This run uses the ASAP7 PDK with modified .lib files. The gates' delay, capacitance and power values were changed, so the results differ from those of the original ASAP7. The other PDK files (.lef, .gds, wire RC) are unchanged.

<file path="config.mk">
export PLATFORM = asap7
export DESIGN_NAME = seq_mul_32
export DESIGN_NICKNAME = d
export VERILOG_FILES = /design/src/rtl/seq_mul_32.sv
export SDC_FILE = /design/constraint.sdc
export NUM_CORES = 1
export LEC_CHECK = 0
export BUFFER_PORTS_ARGS = -buffer_cell BUFx2_ASAP7_75t_R
export CELL_PAD_IN_SITES_DETAIL_PLACEMENT = 0
export CELL_PAD_IN_SITES_GLOBAL_PLACEMENT = 1
export CORE_MARGIN = 1.5
export CORE_UTILIZATION = 53
export CORNER = TC
export CTS_BUF_LIST = BUFx2_ASAP7_75t_R BUFx4_ASAP7_75t_R BUFx8_ASAP7_75t_R
export DETAILED_ROUTE_END_ITERATION = 10
export PLACE_DENSITY = 0.93
export SLEW_MARGIN = 40
export SYNTH_ARGS = -nofsm -noshare
export SYNTH_HDL_FRONTEND = slang
export SYNTH_SLANG_ARGS = --single-unit
export TC_NLDM_LIB_FILES = /design/modified/asap7sc7p5t_AO_RVT_TT_nldm_211120.lib /design/modified/asap7sc7p5t_INVBUF_RVT_TT_nldm_220122.lib /design/modified/asap7sc7p5t_OA_RVT_TT_nldm_211120.lib /design/modified/asap7sc7p5t_SIMPLE_RVT_TT_nldm_211120.lib /design/modified/asap7sc7p5t_SEQ_RVT_TT_nldm_220123.lib
</file>
<file path="constraint.sdc">
# times in ps, capacitances in fF
create_clock -name clk -period 1335 [get_ports clk]
set_input_delay 267 -clock clk [delete_from_list [all_inputs] [get_ports clk]]
set_output_delay 267 -clock clk [all_outputs]
set_load 2 [all_outputs]
</file>
<file path="src/rtl/seq_mul_32.sv">
// rtl/seq_mul_32.sv - iterative 32x32->64 unsigned shift-and-add multiplier with carry-select accumulator

// 64-bit carry-select adder: 16-bit blocks precompute both carry-in cases
// so the block carry chain is just a mux per block.
module csa_64 (
  input  logic [63:0] a_i,
  input  logic [63:0] b_i,
  input  logic        c_in_i,
  output logic [63:0] sum_o,
  output logic        c_out_o
);

  localparam int BLK  = 16;
  localparam int NBLK = 4;

  logic [NBLK:0] carry;

  assign carry[0] = c_in_i;

  for (genvar g = 0; g < NBLK; g++) begin : g_blk
    logic [BLK:0] s0;
    logic [BLK:0] s1;

    assign s0 = {1'b0, a_i[g*BLK +: BLK]} + {1'b0, b_i[g*BLK +: BLK]};
    assign s1 = {1'b0, a_i[g*BLK +: BLK]} + {1'b0, b_i[g*BLK +: BLK]} + 17'd1;
    assign sum_o[g*BLK +: BLK] = carry[g] ? s1[BLK-1:0] : s0[BLK-1:0];
    assign carry[g+1]          = carry[g] ? s1[BLK]     : s0[BLK];
  end

  assign c_out_o = carry[NBLK];

endmodule

// Multiplier: accept operands in IDLE, run exactly 32 conditional adds,
// then hold the product in DONE until the consumer takes it.
module seq_mul_32 (
  input  logic        clk,
  input  logic        rst_n,
  input  logic        in_valid,
  output logic        in_ready,
  input  logic [31:0] a,
  input  logic [31:0] b,
  output logic        out_valid,
  input  logic        out_ready,
  output logic [63:0] product
);

  typedef enum logic [1:0] {
    IDLE = 2'd0,
    RUN  = 2'd1,
    DONE = 2'd2
  } state_t;

  state_t      state_q;
  logic [63:0] mcand_q;
  logic [31:0] mplier_q;
  logic [63:0] acc_q;
  logic [5:0]  cnt_q;

  logic [63:0] sum;
  logic        sum_c_out;
  logic [63:0] acc_d;

  csa_64 u_csa (
    .a_i     (acc_q),
    .b_i     (mcand_q),
    .c_in_i  (1'b0),
    .sum_o   (sum),
    .c_out_o (sum_c_out)
  );

  // Add the shifted multiplicand only when the current multiplier bit is set.
  always_comb begin
    acc_d = acc_q;
    if (mplier_q[0]) begin
      acc_d = sum;
    end
  end

  // Handshake flags decode registered state only; no input-to-output path.
  assign in_ready  = (state_q == IDLE);
  assign out_valid = (state_q == DONE);
  assign product   = acc_q;

  // Control FSM and datapath registers; reset wins over accept and completion.
  always_ff @(posedge clk) begin
    if (!rst_n) begin
      state_q  <= IDLE;
      mcand_q  <= 64'd0;
      mplier_q <= 32'd0;
      acc_q    <= 64'd0;
      cnt_q    <= 6'd0;
    end else begin
      case (state_q)
        IDLE: begin
          if (in_valid) begin
            mcand_q  <= {32'd0, a};
            mplier_q <= b;
            acc_q    <= 64'd0;
            cnt_q    <= 6'd0;
            state_q  <= RUN;
          end
        end
        RUN: begin
          acc_q    <= acc_d;
          mcand_q  <= {mcand_q[62:0], 1'b0};
          mplier_q <= {1'b0, mplier_q[31:1]};
          cnt_q    <= cnt_q + 6'd1;
          if (cnt_q == 6'd31) begin
            state_q <= DONE;
          end
        end
        DONE: begin
          if (out_ready) begin
            state_q <= IDLE;
          end
        end
        default: state_q <= IDLE;
      endcase
    end
  end

  // A 32-bit by 32-bit partial sum always fits in 64 bits, so the adder never carries out.
  a_no_carry_out: assert property (@(posedge clk) disable iff (!rst_n)
    !(state_q == RUN && mplier_q[0] && sum_c_out));

endmodule

</file>
<file path="asap7_excerpts/config.mk">
# Some lines of asap7/config.mk
# The design's config.mk overrides what is set with ?=.
export DONT_USE_CELLS          = *x1p*_ASAP7* *xp*_ASAP7*
export DONT_USE_CELLS          += SDF* ICG*
export IO_PLACER_H             ?= M4
export IO_PLACER_V             ?= M5
export MIN_ROUTING_LAYER       ?= M2
export MIN_CLK_ROUTING_LAYER   ?= M4
export MAX_ROUTING_LAYER       ?= M7
</file>
<file path="asap7_excerpts/tech.lef">
# Some lines of asap7/lef/asap7_tech_1x_201209.lef
LAYER M2
  TYPE ROUTING ;
  DIRECTION HORIZONTAL ;
  WIDTH 0.018 ;
  PITCH 0.045 0.036 ;
END M2
LAYER M3
  TYPE ROUTING ;
  DIRECTION VERTICAL ;
  PITCH 0.036 ;
  WIDTH 0.018 ;
END M3
LAYER M4
  TYPE ROUTING ;
  DIRECTION HORIZONTAL ;
  PITCH 0.048 ;
  WIDTH 0.024 ;
END M4
LAYER M5
  TYPE ROUTING ;
  DIRECTION VERTICAL ;
  PITCH 0.048 ;
  WIDTH 0.024 ;
END M5
LAYER M6
  TYPE ROUTING ;
  DIRECTION HORIZONTAL ;
  PITCH 0.064 ;
  WIDTH 0.032 ;
END M6
LAYER M7
  TYPE ROUTING ;
  DIRECTION VERTICAL ;
  PITCH 0.064 ;
  WIDTH 0.032 ;
  TYPE ROUTING ;
  DIRECTION VERTICAL ;
END M7
# Some lines of asap7/lef/asap7sc7p5t_28_R_1x_220121a.lef
SITE asap7sc7p5t
  CLASS CORE ;
  SIZE 0.054 BY 0.270 ;
END asap7sc7p5t
</file>
<file path="asap7_excerpts/setRC.tcl">
# Some lines of asap7/setRC.tcl
# Resistance in kohm and capacitance in fF, per um of wire. Final timing uses extracted values instead.
set_layer_rc -layer M2 -resistance 4.62311E-02 -capacitance 1.84542E-01
set_layer_rc -layer M3 -resistance 3.63251E-02 -capacitance 1.53955E-01
set_layer_rc -layer M4 -resistance 2.03083E-02 -capacitance 1.89434E-01
set_layer_rc -layer M5 -resistance 1.93005E-02 -capacitance 1.71593E-01
set_layer_rc -layer M6 -resistance 1.18619E-02 -capacitance 1.76146E-01
set_layer_rc -layer M7 -resistance 1.25311E-02 -capacitance 1.47030E-01
set_wire_rc -signal -resistance 3.23151E-02 -capacitance 1.73323E-01
set_wire_rc -clock -resistance 5.13971E-02 -capacitance 1.44549E-01
</file>
<file path="asap7_excerpts/modified/cells.lib">
/* modified .lib (not the original values) */
/* Excerpt of the modified library that the flow read. It holds, for a selection of cell families,
   the type with the most instances after synthesis of the first run. Some cells of the worst setup
   path after layout of the first run are included. Delay tables are given for some arcs of that
   path, cut to the rows and columns near its slews and loads. Of an arc's conditions, only those
   that set its delay on the path are kept. The other tables are samples, cut to their first index
   points. Units and nominal conditions, the same in each file, are given once. Everything else is
   left out. */
/* /design/modified/asap7sc7p5t_AO_RVT_TT_nldm_211120.lib (modified) */
library (asap7sc7p5t_AO_RVT_TT_nldm_211120) {
  delay_model : table_lookup;
  capacitive_load_unit (1,ff);
  leakage_power_unit : "1pW";
  time_unit : "1ps";
  voltage_unit : "1V";
  nom_voltage : 0.7;
  lu_table_template (delay_template_7x7_x1) {
    variable_1 : input_net_transition;
    variable_2 : total_output_net_capacitance;
  }
  cell (AO211x2_ASAP7_75t_R) {
    area : 0.23328;
    pin (Y) {
      direction : output;
      function : "(A1 * A2) + (B) + (C)";
      timing () {
        related_pin : "A2";
        timing_sense : positive_unate;
        timing_type : combinational;
        cell_fall (delay_template_7x7_x1) {
          index_1 ("20, 40");
          index_2 ("2.88, 5.76, 11.52");
          values ( \
            "46.6451, 55.3003, 70.5108", \
            "52.1081, 60.7209, 76.0391" \
          );
        }
      }
    }
    pin (A1) {
      direction : input;
      capacitance : 1.0313;
      rise_capacitance : 1.01429;
      fall_capacitance : 1.0313;
    }
    pin (A2) {
      direction : input;
      capacitance : 0.971725;
      rise_capacitance : 0.963064;
      fall_capacitance : 0.971725;
    }
    pin (B) {
      direction : input;
      capacitance : 0.934953;
      rise_capacitance : 0.919337;
      fall_capacitance : 0.934953;
    }
    pin (C) {
      direction : input;
      capacitance : 0.980251;
      rise_capacitance : 0.980251;
      fall_capacitance : 0.978172;
    }
  }
  cell (AO21x1_ASAP7_75t_R) {
    area : 0.08748;
    leakage_power () {
      value : 219.613;
    }
    pin (Y) {
      direction : output;
      function : "(A1 * A2) + (B)";
    }
    pin (A1) {
      direction : input;
      capacitance : 0.633868;
      rise_capacitance : 0.633868;
      fall_capacitance : 0.624126;
    }
    pin (A2) {
      direction : input;
      capacitance : 0.649823;
      rise_capacitance : 0.649823;
      fall_capacitance : 0.649355;
    }
    pin (B) {
      direction : input;
      capacitance : 0.65064;
      rise_capacitance : 0.643541;
      fall_capacitance : 0.65064;
    }
  }
}
/* /design/modified/asap7sc7p5t_INVBUF_RVT_TT_nldm_220122.lib (modified) */
library (asap7sc7p5t_INVBUF_RVT_TT_nldm_211120) {
  lu_table_template (delay_template_7x7_x1) {
    variable_1 : input_net_transition;
    variable_2 : total_output_net_capacitance;
  }
  cell (BUFx2_ASAP7_75t_R) {
    area : 0.0729;
    leakage_power () {
      value : 170.532;
    }
    pin (Y) {
      direction : output;
      function : "A";
      timing () {
        related_pin : "A";
        timing_sense : positive_unate;
        timing_type : combinational;
        cell_rise (delay_template_7x7_x1) {
          index_1 ("5, 10");
          index_2 ("1.44, 2.88");
          values ( \
            "28.1081, 33.6113", \
            "31.0586, 36.4462" \
          );
        }
      }
    }
    pin (A) {
      direction : input;
      capacitance : 0.790733;
      rise_capacitance : 0.790733;
      fall_capacitance : 0.79066;
    }
  }
  cell (INVx1_ASAP7_75t_R) {
    area : 0.04374;
    leakage_power () {
      value : 97.2017;
    }
    pin (Y) {
      direction : output;
      function : "!A";
      timing () {
        related_pin : "A";
        timing_sense : negative_unate;
        timing_type : combinational;
        cell_rise (delay_template_7x7_x1) {
          index_1 ("5, 10, 20");
          index_2 ("0.72, 1.44");
          values ( \
            "9.87722, 14.073", \
            "12.4401, 16.6107", \
            "16.5783, 21.8341" \
          );
        }
      }
    }
    pin (A) {
      direction : input;
      capacitance : 0.874098;
      rise_capacitance : 0.874098;
      fall_capacitance : 0.873702;
    }
  }
}
/* /design/modified/asap7sc7p5t_OA_RVT_TT_nldm_211120.lib (modified) */
library (asap7sc7p5t_OA_RVT_TT_nldm_211120) {
  lu_table_template (delay_template_7x7_x1) {
    variable_1 : input_net_transition;
    variable_2 : total_output_net_capacitance;
  }
  power_lut_template (power_template_7x7_x1) {
    variable_1 : input_transition_time;
    variable_2 : total_output_net_capacitance;
  }
  cell (OA211x2_ASAP7_75t_R) {
    area : 0.11664;
    leakage_power () {
      value : 198.058;
    }
    pin (Y) {
      direction : output;
      function : "(A1 * B * C) + (A2 * B * C)";
      timing () {
        related_pin : "A1";
        timing_sense : positive_unate;
        timing_type : combinational;
        cell_rise (delay_template_7x7_x1) {
          index_1 ("5, 10, 20");
          index_2 ("1.44, 2.88");
          values ( \
            "25.0072, 28.987", \
            "26.3466, 30.3314", \
            "29.2887, 33.2591" \
          );
        }
      }
      internal_power () {
        related_pin : "C";
        when : "(!A1 * A2 * B)";
        rise_power (power_template_7x7_x1) {
          index_1 ("5, 10");
          index_2 ("1.44, 2.88");
          values ( \
            "0.155083, 0.160177", \
            "0.153459, 0.158668" \
          );
        }
      }
    }
    pin (A1) {
      direction : input;
      capacitance : 0.619877;
      rise_capacitance : 0.613566;
      fall_capacitance : 0.619877;
    }
    pin (A2) {
      direction : input;
      capacitance : 0.656473;
      rise_capacitance : 0.656147;
      fall_capacitance : 0.656473;
    }
    pin (B) {
      direction : input;
      capacitance : 0.500141;
      rise_capacitance : 0.500141;
      fall_capacitance : 0.492187;
    }
    pin (C) {
      direction : input;
      capacitance : 0.513657;
      rise_capacitance : 0.513657;
      fall_capacitance : 0.502737;
    }
  }
}
/* /design/modified/asap7sc7p5t_SIMPLE_RVT_TT_nldm_211120.lib (modified) */
library (asap7sc7p5t_SIMPLE_RVT_TT_nldm_211120) {
  lu_table_template (delay_template_7x7_x1) {
    variable_1 : input_net_transition;
    variable_2 : total_output_net_capacitance;
  }
  power_lut_template (power_template_7x7_x1) {
    variable_1 : input_transition_time;
    variable_2 : total_output_net_capacitance;
  }
  cell (AND2x2_ASAP7_75t_R) {
    area : 0.08748;
    leakage_power () {
      value : 158.773;
    }
    pin (Y) {
      direction : output;
      function : "(A * B)";
      timing () {
        related_pin : "A";
        timing_sense : positive_unate;
        timing_type : combinational;
        cell_rise (delay_template_7x7_x1) {
          index_1 ("5, 10, 20");
          index_2 ("1.44, 2.88, 5.76");
          values ( \
            "24.1346, 28.585, 36.3171", \
            "25.639, 30.076, 37.8379", \
            "28.5062, 32.9356, 40.6777" \
          );
        }
      }
    }
    pin (A) {
      direction : input;
      capacitance : 0.502659;
      rise_capacitance : 0.502659;
      fall_capacitance : 0.488907;
    }
    pin (B) {
      direction : input;
      capacitance : 0.547375;
      rise_capacitance : 0.547066;
      fall_capacitance : 0.547375;
    }
  }
  cell (FAx1_ASAP7_75t_R) {
    area : 0.20412;
    pin (CON) {
      direction : output;
      function : "(!A * !B) + (!A * !CI) + (!B * !CI)";
      timing () {
        related_pin : "CI";
        timing_sense : negative_unate;
        timing_type : combinational;
        when : "(!A * B)";
        cell_rise (delay_template_7x7_x1) {
          index_1 ("40, 80");
          index_2 ("0.72, 1.44, 2.88");
          values ( \
            "32.1361, 38.7865, 51.2346", \
            "41.9006, 50.8595, 65.6439" \
          );
        }
      }
    }
    pin (SN) {
      direction : output;
      function : "(A * B * !CI) + (A * !B * CI) + (!A * B * CI) + (!A * !B * !CI)";
    }
    pin (A) {
      direction : input;
      capacitance : 2.72217;
      rise_capacitance : 2.7167;
      fall_capacitance : 2.72217;
    }
    pin (B) {
      direction : input;
      capacitance : 2.9751;
      rise_capacitance : 2.97383;
      fall_capacitance : 2.9751;
    }
    pin (CI) {
      direction : input;
      capacitance : 2.22675;
      rise_capacitance : 2.22353;
      fall_capacitance : 2.22675;
    }
  }
  cell (MAJx2_ASAP7_75t_R) {
    area : 0.13122;
    leakage_power () {
      value : 285.129;
    }
    pin (Y) {
      direction : output;
      function : "(A * B) + (A * C) + (B * C)";
    }
    pin (A) {
      direction : input;
      capacitance : 0.890451;
      rise_capacitance : 0.889908;
      fall_capacitance : 0.890451;
    }
    pin (B) {
      direction : input;
      capacitance : 1.68029;
      rise_capacitance : 1.66697;
      fall_capacitance : 1.68029;
    }
    pin (C) {
      direction : input;
      capacitance : 1.42892;
      rise_capacitance : 1.42892;
      fall_capacitance : 1.42769;
    }
  }
  cell (NAND2x1_ASAP7_75t_R) {
    area : 0.08748;
    leakage_power () {
      value : 136.853;
    }
    pin (Y) {
      direction : output;
      function : "(!A) + (!B)";
    }
    pin (A) {
      direction : input;
      capacitance : 1.30704;
      rise_capacitance : 1.30704;
      fall_capacitance : 1.25924;
    }
    pin (B) {
      direction : input;
      capacitance : 1.30724;
      rise_capacitance : 1.30527;
      fall_capacitance : 1.30724;
    }
  }
  cell (NAND2x2_ASAP7_75t_R) {
    area : 0.1458;
    pin (Y) {
      direction : output;
      function : "(!A) + (!B)";
      timing () {
        related_pin : "B";
        timing_sense : negative_unate;
        timing_type : combinational;
        cell_rise (delay_template_7x7_x1) {
          index_1 ("40, 80, 160");
          index_2 ("23.04, 46.08");
          values ( \
            "95.3067, 162.264", \
            "117.418, 183.985", \
            "159.57, 229.292" \
          );
        }
      }
    }
    pin (A) {
      direction : input;
      capacitance : 2.53711;
      rise_capacitance : 2.53711;
      fall_capacitance : 2.43875;
    }
    pin (B) {
      direction : input;
      capacitance : 2.69217;
      rise_capacitance : 2.69034;
      fall_capacitance : 2.69217;
    }
  }
  cell (NOR2x1_ASAP7_75t_R) {
    area : 0.08748;
    leakage_power () {
      value : 147.713;
    }
    pin (Y) {
      direction : output;
      function : "(!A * !B)";
      timing () {
        related_pin : "A";
        timing_sense : negative_unate;
        timing_type : combinational;
        cell_fall (delay_template_7x7_x1) {
          index_1 ("20, 40, 80, 160");
          index_2 ("1.44, 2.88");
          values ( \
            "19.2194, 24.9177", \
            "25.7282, 32.8361", \
            "34.4079, 44.2241", \
            "46.6227, 59.9793" \
          );
        }
      }
    }
    pin (A) {
      direction : input;
      capacitance : 1.14155;
      rise_capacitance : 1.09867;
      fall_capacitance : 1.14155;
    }
    pin (B) {
      direction : input;
      capacitance : 1.15959;
      rise_capacitance : 1.15959;
      fall_capacitance : 1.15677;
    }
  }
  cell (OR2x2_ASAP7_75t_R) {
    area : 0.08748;
    leakage_power () {
      value : 295.866;
    }
    pin (Y) {
      direction : output;
      function : "(A) + (B)";
    }
    pin (A) {
      direction : input;
      capacitance : 0.587792;
      rise_capacitance : 0.574731;
      fall_capacitance : 0.587792;
    }
    pin (B) {
      direction : input;
      capacitance : 0.604086;
      rise_capacitance : 0.604086;
      fall_capacitance : 0.602688;
    }
  }
  cell (OR4x1_ASAP7_75t_R) {
    area : 0.10206;
    pin (Y) {
      direction : output;
      function : "(A) + (B) + (C) + (D)";
      timing () {
        related_pin : "D";
        timing_sense : positive_unate;
        timing_type : combinational;
        cell_fall (delay_template_7x7_x1) {
          index_1 ("5, 10, 20");
          index_2 ("0.72, 1.44");
          values ( \
            "34.4736, 38.3001", \
            "35.4235, 39.2382", \
            "37.1761, 41.0104" \
          );
        }
      }
    }
    pin (A) {
      direction : input;
      capacitance : 0.691563;
      rise_capacitance : 0.691563;
      fall_capacitance : 0.687298;
    }
    pin (B) {
      direction : input;
      capacitance : 0.640152;
      rise_capacitance : 0.627646;
      fall_capacitance : 0.640152;
    }
    pin (C) {
      direction : input;
      capacitance : 0.635421;
      rise_capacitance : 0.622954;
      fall_capacitance : 0.635421;
    }
    pin (D) {
      direction : input;
      capacitance : 0.657989;
      rise_capacitance : 0.643559;
      fall_capacitance : 0.657989;
    }
  }
  cell (XNOR2x2_ASAP7_75t_R) {
    area : 0.16038;
    leakage_power () {
      value : 312.229;
    }
    pin (Y) {
      direction : output;
      function : "(A * B) + (!A * !B)";
      timing () {
        related_pin : "B";
        timing_sense : negative_unate;
        timing_type : combinational;
        when : "!A";
        cell_fall (delay_template_7x7_x1) {
          index_1 ("20, 40, 80, 160, 320");
          index_2 ("1.44, 2.88");
          values ( \
            "61.1811, 67.0128", \
            "67.4589, 73.2829", \
            "76.4658, 82.2477", \
            "89.1218, 94.9253", \
            "106.411, 112.162" \
          );
        }
      }
      internal_power () {
        related_pin : "B";
        when : "!A";
        rise_power (power_template_7x7_x1) {
          index_1 ("5, 10");
          index_2 ("1.44, 2.88");
          values ( \
            "0.484794, 0.492554", \
            "0.480875, 0.488313" \
          );
        }
      }
    }
    pin (A) {
      direction : input;
      capacitance : 1.10883;
      rise_capacitance : 1.10397;
      fall_capacitance : 1.10883;
    }
    pin (B) {
      direction : input;
      capacitance : 1.072;
      rise_capacitance : 1.072;
      fall_capacitance : 0.952778;
    }
  }
}
/* /design/modified/asap7sc7p5t_SEQ_RVT_TT_nldm_220123.lib (modified) */
library (asap7sc7p5t_SEQ_RVT_TT_nldm_220123) {
  lu_table_template (delay_template_7x7) {
    variable_1 : input_net_transition;
    variable_2 : total_output_net_capacitance;
  }
  power_lut_template (passive_power_template_7x1) {
    variable_1 : input_transition_time;
  }
  cell (DFFHQNx1_ASAP7_75t_R) {
    area : 0.2916;
    leakage_power () {
      value : 273.387;
    }
    pin (QN) {
      direction : output;
      function : "IQN";
      timing () {
        related_pin : "CLK";
        timing_sense : non_unate;
        timing_type : rising_edge;
        cell_rise (delay_template_7x7) {
          index_1 ("40, 80");
          index_2 ("5.76, 11.52");
          values ( \
            "92.5717, 118.821", \
            "100.827, 127.071" \
          );
        }
      }
    }
    pin (CLK) {
      direction : input;
      capacitance : 0.583925;
      rise_capacitance : 0.583594;
      fall_capacitance : 0.583925;
      internal_power () {
        when : "(!D * !QN)";
        fall_power (passive_power_template_7x1) {
          index_1 ("5, 10");
          values ( \
            "0.59679, 0.593221" \
          );
        }
      }
    }
    pin (D) {
      direction : input;
      capacitance : 0.687351;
      rise_capacitance : 0.687351;
      fall_capacitance : 0.683518;
    }
    ff (IQN,IQNN) {
      clocked_on : "CLK";
      next_state : "!D";
    }
  }
}
</file>
Results with the modified .lib:
**Cells and area after synthesis of the first run, for the excerpt's cell types**

Cells by type:

| cell type | number | area of all instances (sq um) |
|---|---|---|
| DFFHQNx1 | 168 | 48.989 |
| NAND2x1 | 103 | 9.010 |
| INVx1 | 103 | 4.505 |
| AND2x2 | 102 | 8.923 |
| AO21x1 | 83 | 7.261 |
| NOR2x1 | 83 | 7.261 |
| OA211x2 | 79 | 9.215 |
| BUFx2 | 67 | 4.884 |
| XNOR2x2 | 64 | 10.264 |
| MAJx2 | 48 | 6.299 |
| OR2x2 | 43 | 3.762 |
| OR4x1 | 22 | 2.245 |
| FAx1 | 6 | 1.225 |
| AO211x2 | 3 | 0.700 |
| NAND2x2 | 1 | 0.146 |
| other types (32) | 416 | 52.969 |
| total | 1391 | 177.657 |

**Cell delays on the worst setup path of the routed design of the first run**

Extracted parasitics: loads include the wires, and delays are computed at the effective capacitance, not at the whole load.

- Path type: reg-to-reg
- Clock arrival at the launching flip-flop: 166.7 ps

Arc by arc:

| cell type | pins | edge in and out | wire delay to the input (ps) | input transition (ps) | output load (fF) | arc delay (ps) | arrival at the output (ps) |
|---|---|---|---|---|---|---|---|
| DFFHQNx1 | CLK->QN | rise->rise | 0.0 | 40.9 | 6.81 | 97.3 | 264.0 |
| NOR2x1 | A->Y | rise->fall | 0.3 | 79.5 | 2.27 | 39.9 | 304.2 |
| FAx1 | CI->CON | fall->rise | 0.1 | 41.9 | 2.81 | 51.2 | 355.6 |
| XNOR2x2 | B->Y | rise->rise | 0.3 | 79.7 | 1.12 | 64.3 | 420.2 |
| XNOR2x2 | B->Y | rise->fall | 0.1 | 20.5 | 2.74 | 66.5 | 486.8 |
| OR2x2 | A->Y | fall->fall | 0.3 | 28.3 | 1.47 | 27.5 | 514.5 |
| OR4x1 | B->Y | fall->fall | 0.1 | 10.8 | 0.84 | 34.0 | 548.6 |
| OR4x1 | D->Y | fall->fall | 0.1 | 14.0 | 0.83 | 36.7 | 585.3 |
| OR5x1 | B->Y | fall->fall | 0.1 | 14.0 | 2.84 | 50.3 | 635.7 |
| OR5x2 | E->Y | fall->fall | 0.5 | 30.8 | 5.75 | 68.7 | 704.9 |
| AO211x2 | A2->Y | fall->fall | 1.4 | 35.2 | 6.44 | 60.6 | 767.0 |
| NAND2x2 | B->Y | fall->rise | 1.1 | 43.7 | 23.34 | 95.9 | 864.0 |
| XNOR2x2 | B->Y | rise->fall | 1.0 | 171.1 | 0.53 | 86.7 | 951.6 |
| AO32x1 | B2->Y | fall->fall | 0.0 | 18.3 | 0.77 | 49.7 | 1001.4 |

- Arrival: 1001.5 ps
- Required time: 1495.3 ps
- Setup slack: 493.9 ps

Results with the modified .lib:
==> results.sh, run 1 <==
export IMPL_dpl_worst_slack_ps=509
export IMPL_n_fill_cell=1760
export IMPL_arrival_ps=1001
export IMPL_syn2layout_area_growth_pct=9.22
export IMPL_pwr_share_comb=0.172
export IMPL_multi_input_area_sq_um=117
export IMPL_power_density_nw_per_um2=1900
export IMPL_num_nets_final=1559
export IMPL_gr_usage_m4=0.0338
export IMPL_max_vdd_ir_drop_v=0.000805
export IMPL_crit_fanout=22
export IMPL_cts_buffer_depth=2
export IMPL_routedWlPerCell_um=2.24
export IMPL_insertion_delay_ps=169
export IMPL_final_common_cell="DFFHQNx1"
export IMPL_end_kind="flip-flop"
export IMPL_slew_headroom=0.449
export IMPL_finalPower_uw=368
export IMPL_final_cell_mix="DFFHQNx1, BUFx2, NAND2x1"
export IMPL_use_m2=0.216
export IMPL_worstMarginPinSlew_ps=176
export IMPL_ys_warn_count=1
export IMPL_hpwl_um=2720
export IMPL_rsz0062_at_grt="no"
export IMPL_yosysSeqAreaShare=0.276
export IMPL_p_clk_frac=0.364
export IMPL_ys_seq_elements=168
export IMPL_ant_nets=0
export IMPL_p_switching_uw=122
export IMPL_final_core_util=0.588
export IMPL_numCtsBuffers=17
export IMPL_required_ps=1495
export IMPL_vias=12900
export IMPL_setup_viol=0
export IMPL_setup_ws_ps=494
export IMPL_syn_area_per_cell_sq_um=0.128
export IMPL_layout_drive_gt1_share=0.447
export IMPL_die_width_um=21.3
export IMPL_maxCapViolations=0
export IMPL_final_max_slew_viol_count=0
export IMPL_max_freq_mhz=1190
export IMPL_die_area_sq_um=454
export IMPL_boundaryPins=134
export IMPL_diodes=0
export IMPL_grt_max_degree=73
export IMPL_drc=0
export IMPL_p_leak_uw=0.255
export IMPL_hp_class="reg2reg"
export IMPL_die_h_um=21.3
export IMPL_coreArea_sq_um=330
export IMPL_cts_max_level=4
export IMPL_drt_iter0_drc=355
export IMPL_drtPass1Iterations=4
export IMPL_crit_type="reg2reg"
export IMPL_fin_skew_ps=12.7
export IMPL_run_status="finished clean"
export IMPL_tritoncts="built"
export IMPL_top_usage_layer="M2"
export IMPL_port_buffers=133
export IMPL_finalSetupTns_ps=0
export IMPL_grt_usage=0.0964
export IMPL_clock_sinks=168
export IMPL_place_area_sq_um=187
export IMPL_synth_cell_types=47
export IMPL_grt_overflow=0
export IMPL_start_util=0.538
export IMPL_wirelength_um=3660
export IMPL_start_kind="flip-flop"
export IMPL_cts_hold_buffers=0
export IMPL_gp_congestion=0.576
export IMPL_seqPwrFrac=0.464
export IMPL_syn_inst=1391
export IMPL_grt_pass1_vias=11800
export IMPL_p_int_uw=245
export IMPL_vias_per_cell=7.89
export IMPL_swShare=0.332
export IMPL_clockRootBuffer="BUFx4"
export IMPL_regArea_sq_um=49.0
export IMPL_rows=67
export IMPL_min_period_ps=841
export IMPL_synth_fp_nets=1465
export IMPL_hold_violations=0
export IMPL_ctsResizeCount=0
export IMPL_design_area_sq_um=194
export IMPL_netlist_area_sq_um=178
export IMPL_post_cts_setup_buffers=0
export IMPL_grt_pass1_wl_um=5810
export IMPL_clk_pin_slew_ps=41
export IMPL_m3_usage=0.199
export IMPL_finalCritPeriodShare=0.630
-- routing by layer --
metal  share of wire  up-vias  wire length (um)
M4              0.10       95               369
M1                 -     5067                 -
M2              0.38     7047              1390
M7                 0        -                 0
M5             0.022        0                79
M6                 0        0                 0
M3              0.50      672              1820
-- sequential cells by signal, summed over array words and instances (netlist names) --
signal    flops
mcand_q      64
product      64
mplier_q     32
cnt_q         6
state_q       2
-- power groups by stage --
stage / Sequential, uW / Clock (uW) / Combinational, uW
finish: 171 / 134 / 63.2
global route: 171 / 140 / 65.9
CTS: 171 / 135 / 60.6
detailed placement: 178 / 0 / 60.4
global placement: 178 / 0 / 59.6
floorplan: 175 / 0 / 54.2
-- worst max-delay path, stage by stage (launching register included) --
cell and delay (ps):
DFFHQNx1 97, NOR2x1 40, FAx1 51, XNOR2x2 64, XNOR2x2 66, OR2x2 27
OR4x1 34, OR4x1 37, OR5x1 50, OR5x2 69, AO211x2 61, NAND2x2 96
XNOR2x2 87, AO32x1 50
-- path summary, 6_finish.rpt --
path                                  start     endpoint  slack [ps]  cells after the start
worst max-delay path            mcand_q[16]  product[48]         494                     13
worst min-delay path            product[49]  product[49]          67                      1
worst max register to register  mcand_q[16]  product[48]         494                     13
worst min register to register  product[49]  product[49]          67                      1
-- cell usage after synthesis (all sizes together) --
master	instances	share of area
DFFHQN	168	0.28
INV	104	0.026
NAND2	104	0.052
AND2	102	0.050
AO21	84	0.041
NOR2	83	0.041
BUF	81	0.038
OA211	79	0.052
XNOR2	74	0.068
XOR2	54	0.049
OA21	53	0.030
MAJ	48	0.035
AND3	43	0.021
OR2	43	0.021
OR3	39	0.019
OAI22	35	0.029
AO32	34	0.023
OR4	22	0.013
AOI211	21	0.021
OAI21	21	0.014
OR5	17	0.011
AND4	15	0.0086
OA22	11	0.0090
AOI21	9	0.0059
AO221	8	0.0066
AO22	8	0.0061
FA	6	0.0069
NAND3	6	0.0054
AO31	5	0.0066
AO211	3	0.0039
OA221	3	0.0039
OA222	3	0.0030
NOR3	2	0.0018
AOI221	1	0.0011
AOI22	1	0.00082
OA31	1	0.0012
-- layout make-up --
type                            count  share of cell area
Tap cell                          134              0.0201
Clock buffer                       18              0.0159
Clock inverter                     14              0.0127
Sequential cell                   168               0.253
Timing Repair Buffer              156              0.0704
Multi-Input combinational cell   1038               0.605
Inverter                          104              0.0237
-- logic make-up after synthesis --
group / synth area share
XOR/XNOR: 0.116
AO/OA/AOI/OAI: 0.258
flip-flops: 0.276
AND/OR/NAND/NOR: 0.244
buffers and inverters: 0.0638
adder cells (fa/ha/maj): 0.0423
-- metrics by stage --
step                cells  hold slack [ps]
finish               1632             67.5
global route         1632             69.7
CTS                  1626             67.6
detailed placement   1594             68.5
global placement     1588             67.2
floorplan            1391             64.8
Note: power is estimated with default switching activity, not from simulation.
==> run 2: changes to the inputs <==
CORE_UTILIZATION = 49   (was 53)
PLACE_DENSITY = 0.87   (was 0.93)
clock period = 780 ps   (was 1335 ps; I/O delays follow)
Results with the modified .lib:
==> results.sh, run 2 (synthesized netlist as in run 1, its figures left out) <==
export IMPL_r2r_slack_ps=21
export IMPL_port_buffers=133
export IMPL_grt_usage=0.0921
export IMPL_start_kind="flip-flop"
export IMPL_coreArea_sq_um=359
export IMPL_min_period_ps=759
export IMPL_crit_family="compound AO/OA/AOI/OAI gates"
export IMPL_hpwl_um=2750
export IMPL_place_area_sq_um=189
export IMPL_p_leak_uw=0.259
export IMPL_run_status="finished clean"
export IMPL_cts_hold_buffers=0
export IMPL_drc=0
export IMPL_drtPass1Iterations=4
export IMPL_gp_congestion=0.591
export IMPL_boundaryPins=134
export IMPL_hp_class="in2reg"
export IMPL_rsz0062_at_grt="no"
export IMPL_hold_violations=0
export IMPL_worst_path_buf_inv=2
export IMPL_setup_viol=0
export IMPL_cts_buffer_depth=2
export IMPL_grt_pass1_wl_um=5870
export IMPL_n_fill_cell=1887
export IMPL_die_width_um=22.0
export IMPL_crit_fanout=8
export IMPL_num_nets_final=1577
export IMPL_cpPeakStageDelay_ps=71
export IMPL_finalCritPeriodShare=0.973
export IMPL_final_max_slew_viol_count=0
export IMPL_layout_drive_gt1_share=0.454
export IMPL_cp_cell_sequence="INVx1 > FAx1 > MAJx2 > OA221x2 > OR4x1 > AO21x1 > AO32x1 > AO211x2 > OR5x1 > AO211x2 > NAND2x2 > BUFx6f > AO21x1 > AO32x2"
export IMPL_grt_pass1_vias=11900
export IMPL_grt_max_degree=150
export IMPL_clk_pin_slew_ps=40
export IMPL_cts_max_level=4
export IMPL_numCtsBuffers=17
export IMPL_start_util=0.495
export IMPL_finalSetupTns_ps=0
export IMPL_setup_ws_ps=20.9
export IMPL_diodes=0
export IMPL_die_area_sq_um=486
export IMPL_final_common_cell="DFFHQNx1"
export IMPL_fin_skew_ps=12.6
export IMPL_power_density_nw_per_um2=3190
export IMPL_drt_iter0_drc=303
export IMPL_ant_nets=0
export IMPL_finalPower_uw=620
export IMPL_insertion_delay_ps=169
export IMPL_crit_type="reg2reg"
export IMPL_clock_sinks=168
export IMPL_required_ps=925
export IMPL_maxCapViolations=0
export IMPL_worstMarginPinSlew_ps=179
export IMPL_wirelength_um=3750
export IMPL_clockRootBuffer="BUFx4"
export IMPL_dpl_worst_slack_ps=6.79
export IMPL_max_freq_mhz=1320
export IMPL_tritoncts="built"
export IMPL_vias=13000
export IMPL_final_core_util=0.541
export IMPL_rows=70
export IMPL_final_cell_mix="DFFHQNx1, BUFx2, NAND2x1"
export IMPL_crit_slowest_cell="DFFHQNx1"
export IMPL_max_vdd_ir_drop_v=0.00141
export IMPL_grt_overflow=0
export IMPL_arrival_ps=904
export IMPL_vias_per_cell=7.85
export IMPL_design_area_sq_um=194
export IMPL_routedWlPerCell_um=2.27
export IMPL_syn2layout_area_growth_pct=9.35
export IMPL_slew_headroom=0.440
export IMPL_end_kind="flip-flop"
export IMPL_die_h_um=22.0
-- run 2: cell types whose count changed in the layout (fill, tap and decap cells not counted), sizes merged --
cell | previous run | this run
INV | 113 | 119
BUF | 174 | 191
CKINVDC | 5 | 0
-- run 2: routing by layer --
| layer | wire (um) | GRT usage | up-vias |
|---|---|---|---|
| M1 | - | - | 5104 |
| M2 | 1500 | 0.208 | 7209 |
| M3 | 1870 | 0.191 | 596 |
| M4 | 292 | 0.0253 | 90 |
| M5 | 95 | 0.0211 | 0 |
| M6 | 0 | 0 | 0 |
| M7 | 0 | 0 | - |
-- run 2: layout make-up --
class / count / area (sq um) / share of cell area
well taps: 140 / 4.08 / 0.0210
multi-input cells: 1038 / 117 / 0.604
clock buffers: 17 / 2.90 / 0.0149
inverters: 104 / 4.61 / 0.0237
clock inverters: 15 / 1.37 / 0.00705
flip-flops and latches: 168 / 49.0 / 0.252
repair buffers: 174 / 15.0 / 0.0771
-- run 2: through the flow --
stage	std cells	hold WS [ps]
after floorplan	1391	64.8
after global placement	1615	67.4
after detailed placement	1619	67.0
after CTS	1652	41.4
after global routing	1656	38.3
final	1656	47.8
-- run 2: where the power goes --
group          leakage, uW  switching, uW  internal (uW)  total (uW)
Sequential          0.0444           16.2            275         291
Combinational        0.207           56.9           51.7         109
Clock              0.00803            132           87.8         220
Total                0.259            205            414         620
-- run 2: path summary, 6_finish.rpt --
check,depth (start not counted),from,to
min,4,out_ready,state_q[1]
max,14,mcand_q[33],product[59]
min reg2reg,1,product[49],product[49]
max reg2reg,14,mcand_q[33],product[59]
-- run 2: repair_timing --
action,CTS,global route
setup endpoints to repair,1,6
resized for setup,2,2
setup buffers,1,2
endpoints found under the hold margin,0,0
pin swaps,1,6
-- run 2: tightest hold or removal path, stage by stage --
cell and delay (ps):
BUFx2 25, INVx1 12, AND3x1 21, OA21x2 22
==> run 3: changes to the inputs <==
CORE_MARGIN = 0.5   (was 1.5)
SYNTH_HIERARCHICAL = 1   (was not set)
SYNTH_MINIMUM_KEEP_SIZE = 0   (was not set)
Results with the modified .lib:
==> results.sh, run 3 <==
export IMPL_r2r_cells=15
export IMPL_wirelength_um=3730
export IMPL_ys_warn_count=33
export IMPL_r2r_slack_ps=-4
export IMPL_power_density_nw_per_um2=3140
export IMPL_pwr_share_comb=0.234
export IMPL_start_kind="flip-flop"
export IMPL_crit_start="product[20]"
export IMPL_r2r_start="product[20]"
export IMPL_grt_pass1_vias=12900
export IMPL_whs_ps=22.3
export IMPL_hold_start="out_ready"
export IMPL_die_width_um=20.8
export IMPL_arrival_ps=933
export IMPL_required_ps=929
export IMPL_hold_violations=0
export IMPL_drt_iter0_drc=365
export IMPL_drc=0
export IMPL_setup_ws_ps=-3.75
export IMPL_numCtsBuffers=17
export IMPL_run_status="finished with violations"
export IMPL_hold_path_end="state_q[1]"
export IMPL_rsz0062_at_grt="yes"
export IMPL_gp_congestion=0.553
export IMPL_min_period_ps=784
export IMPL_rows=73
export IMPL_swShare=0.335
export IMPL_drtPass1Iterations=4
export IMPL_clk_pin_slew_ps=39
export IMPL_syn2layout_area_growth_pct=10.9
export IMPL_crit_family="compound AO/OA/AOI/OAI gates"
export IMPL_max_freq_mhz=1280
export IMPL_crit_fanout=9
export IMPL_finalSetupTns_ps=-3.75
export IMPL_finalCritPeriodShare=1.00
export IMPL_tritoncts="built"
export IMPL_start_util=0.493
export IMPL_syn_inst=1577
export IMPL_num_nets_final=1797
export IMPL_p_leak_uw=0.293
export IMPL_grt_usage=0.104
export IMPL_grt_max_degree=162
export IMPL_end_kind="flip-flop"
export IMPL_clockRootBuffer="BUFx4"
export IMPL_boundaryPins=134
export IMPL_ant_nets=0
export IMPL_insertion_delay_ps=167
export IMPL_max_vdd_ir_drop_v=0.00145
export IMPL_p_switching_uw=224
export IMPL_diodes=0
export IMPL_timing_rr_end="product[48]"
export IMPL_routedLengthm2_um=1640
export IMPL_slew_headroom=0.443
export IMPL_die_area_sq_um=432
export IMPL_syn_area_per_cell_sq_um=0.122
export IMPL_cts_max_level=4
export IMPL_maxCapViolations=0
export IMPL_vias=14100
export IMPL_cp_cell_sequence="INVx2 > XOR2x1 > AO32x1 > AO31x2 > AO32x1 > XOR2x2 > AND4x1 > AND5x1 > OA21x2 > BUFx6f > AOI21x1 > BUFx3 > XNOR2x2 > AND3x1 > OA21x2"
export IMPL_coreArea_sq_um=388
export IMPL_hpwl_um=2640
export IMPL_final_common_cell="AND3x1"
export IMPL_vias_per_cell=7.48
export IMPL_die_h_um=20.8
export IMPL_crit_type="reg2reg"
export IMPL_clock_sinks=168
export IMPL_violations="setup timing"
export IMPL_worstMarginPinSlew_ps=178
export IMPL_crit_slowest_cell="DFFHQNx1"
export IMPL_p_int_uw=443
export IMPL_final_max_slew_viol_count=0
export IMPL_grt_overflow=0
export IMPL_cts_buffer_depth=2
export IMPL_final_cell_mix="AND3x1, DFFHQNx1, INVx1"
export IMPL_setup_viol=1
export IMPL_routed_wl_m4_um=252
export IMPL_netlist_area_sq_um=192
export IMPL_cts_hold_buffers=0
export IMPL_routedWlPerCell_um=1.98
export IMPL_layout_drive_gt1_share=0.459
export IMPL_worst_path_buf_inv=3
export IMPL_hp_class="in2reg"
export IMPL_hold_depth=3
export IMPL_port_buffers=133
export IMPL_wl_m3_um=1780
export IMPL_seqPwrFrac=0.429
export IMPL_cpPeakStageDelay_ps=76
export IMPL_fin_skew_ps=12.0
export IMPL_grt_pass1_wl_um=6040
export IMPL_p_clk_frac=0.337
-- run 3: changes by cell type in the layout (fill, tap and decap cells not counted), sizes merged, moves of 29 or more --
| cell | delta |
|---|---|
| AND3 | +138 |
| INV | +69 |
| XOR2 | +58 |
| BUF | +43 |
| OAI22 | -35 |
| OA21 | +33 |
| AO21 | +29 |
-- run 3: power by group through the flow --
stage               Combinational [uW]  Clock (uW)  Sequential (uW)
CTS                                153         227              286
global route                       163         235              287
finish                             156         225              286
detailed placement                 153           0              298
floorplan                          131           0              297
global placement                   151           0              298
-- run 3: worst register-to-register path, stage by stage, from the launching register on --
cell and delay [ps]:
DFFHQNx1 76, INVx2 34, XOR2x1 60, AO32x1 67
AO31x2 43, AO32x1 50, XOR2x2 62, AND4x1 40
AND5x1 47, OA21x2 33, BUFx6f 38, AOI21x1 49
BUFx3 63, XNOR2x2 50, AND3x1 32, OA21x2 23
-- run 3: worst max path at each step --
stage	end	depth (start not counted)	slack (ps)
finish	product[48]	15	-4
global route	product[48]	15	-25
CTS	product[42]	14	-6
detailed placement	product[42]	14	-4
global placement	product[42]	14	4
floorplan	product[38]	16	-17
-- run 3: cell type report --
type | instances | area [sq um]
clock buffer | 18 | 3.08
clock inverter | 14 | 1.74
fill | 2050 | 176
inverter | 176 | 7.89
multi-input combinational | 1143 | 127
sequential | 168 | 49.0
tap | 146 | 4.26
tie | 3 | 0.131
timing repair buffer | 216 | 19.1
-- run 3: per-layer routing --
metal | track usage | part of all wire | vias to the layer above
M5 | 0.0183 | 0.016 | 0
M6 | 0 | 0 | 0
M4 | 0.0233 | 0.068 | 83
M7 | 0 | 0 | -
M3 | 0.202 | 0.48 | 643
M2 | 0.261 | 0.44 | 7678
M1 | - | - | 5682
-- run 3: through the flow --
| stage | area [sq um] | instances | power (uW) | utilization | worst slack [ps] |
|---|---|---|---|---|---|
| final | 213 | 1884 | 668 | 0.547 | -3.75 |
| after global routing | 213 | 1884 | 685 | 0.547 | -25.3 |
| after detailed placement | 206 | 1842 | 451 | 0.529 | -4.18 |
| after global placement | 205 | 1839 | 449 | 0.528 | 4.30 |
| after floorplan | 192 | 1579 | 428 | - | -16.6 |
| after CTS | 210 | 1874 | 667 | 0.542 | -6.14 |
-- run 3: repair_timing --
action / 4_1_cts / 5_1_grt
gates resized for setup: 1 / 3
setup buffers: 0 / 1
gates cloned: 0 / 1
endpoints found under the setup margin: 7 / 23
hold endpoints to repair: 0 / 0
pin swaps: 7 / 12
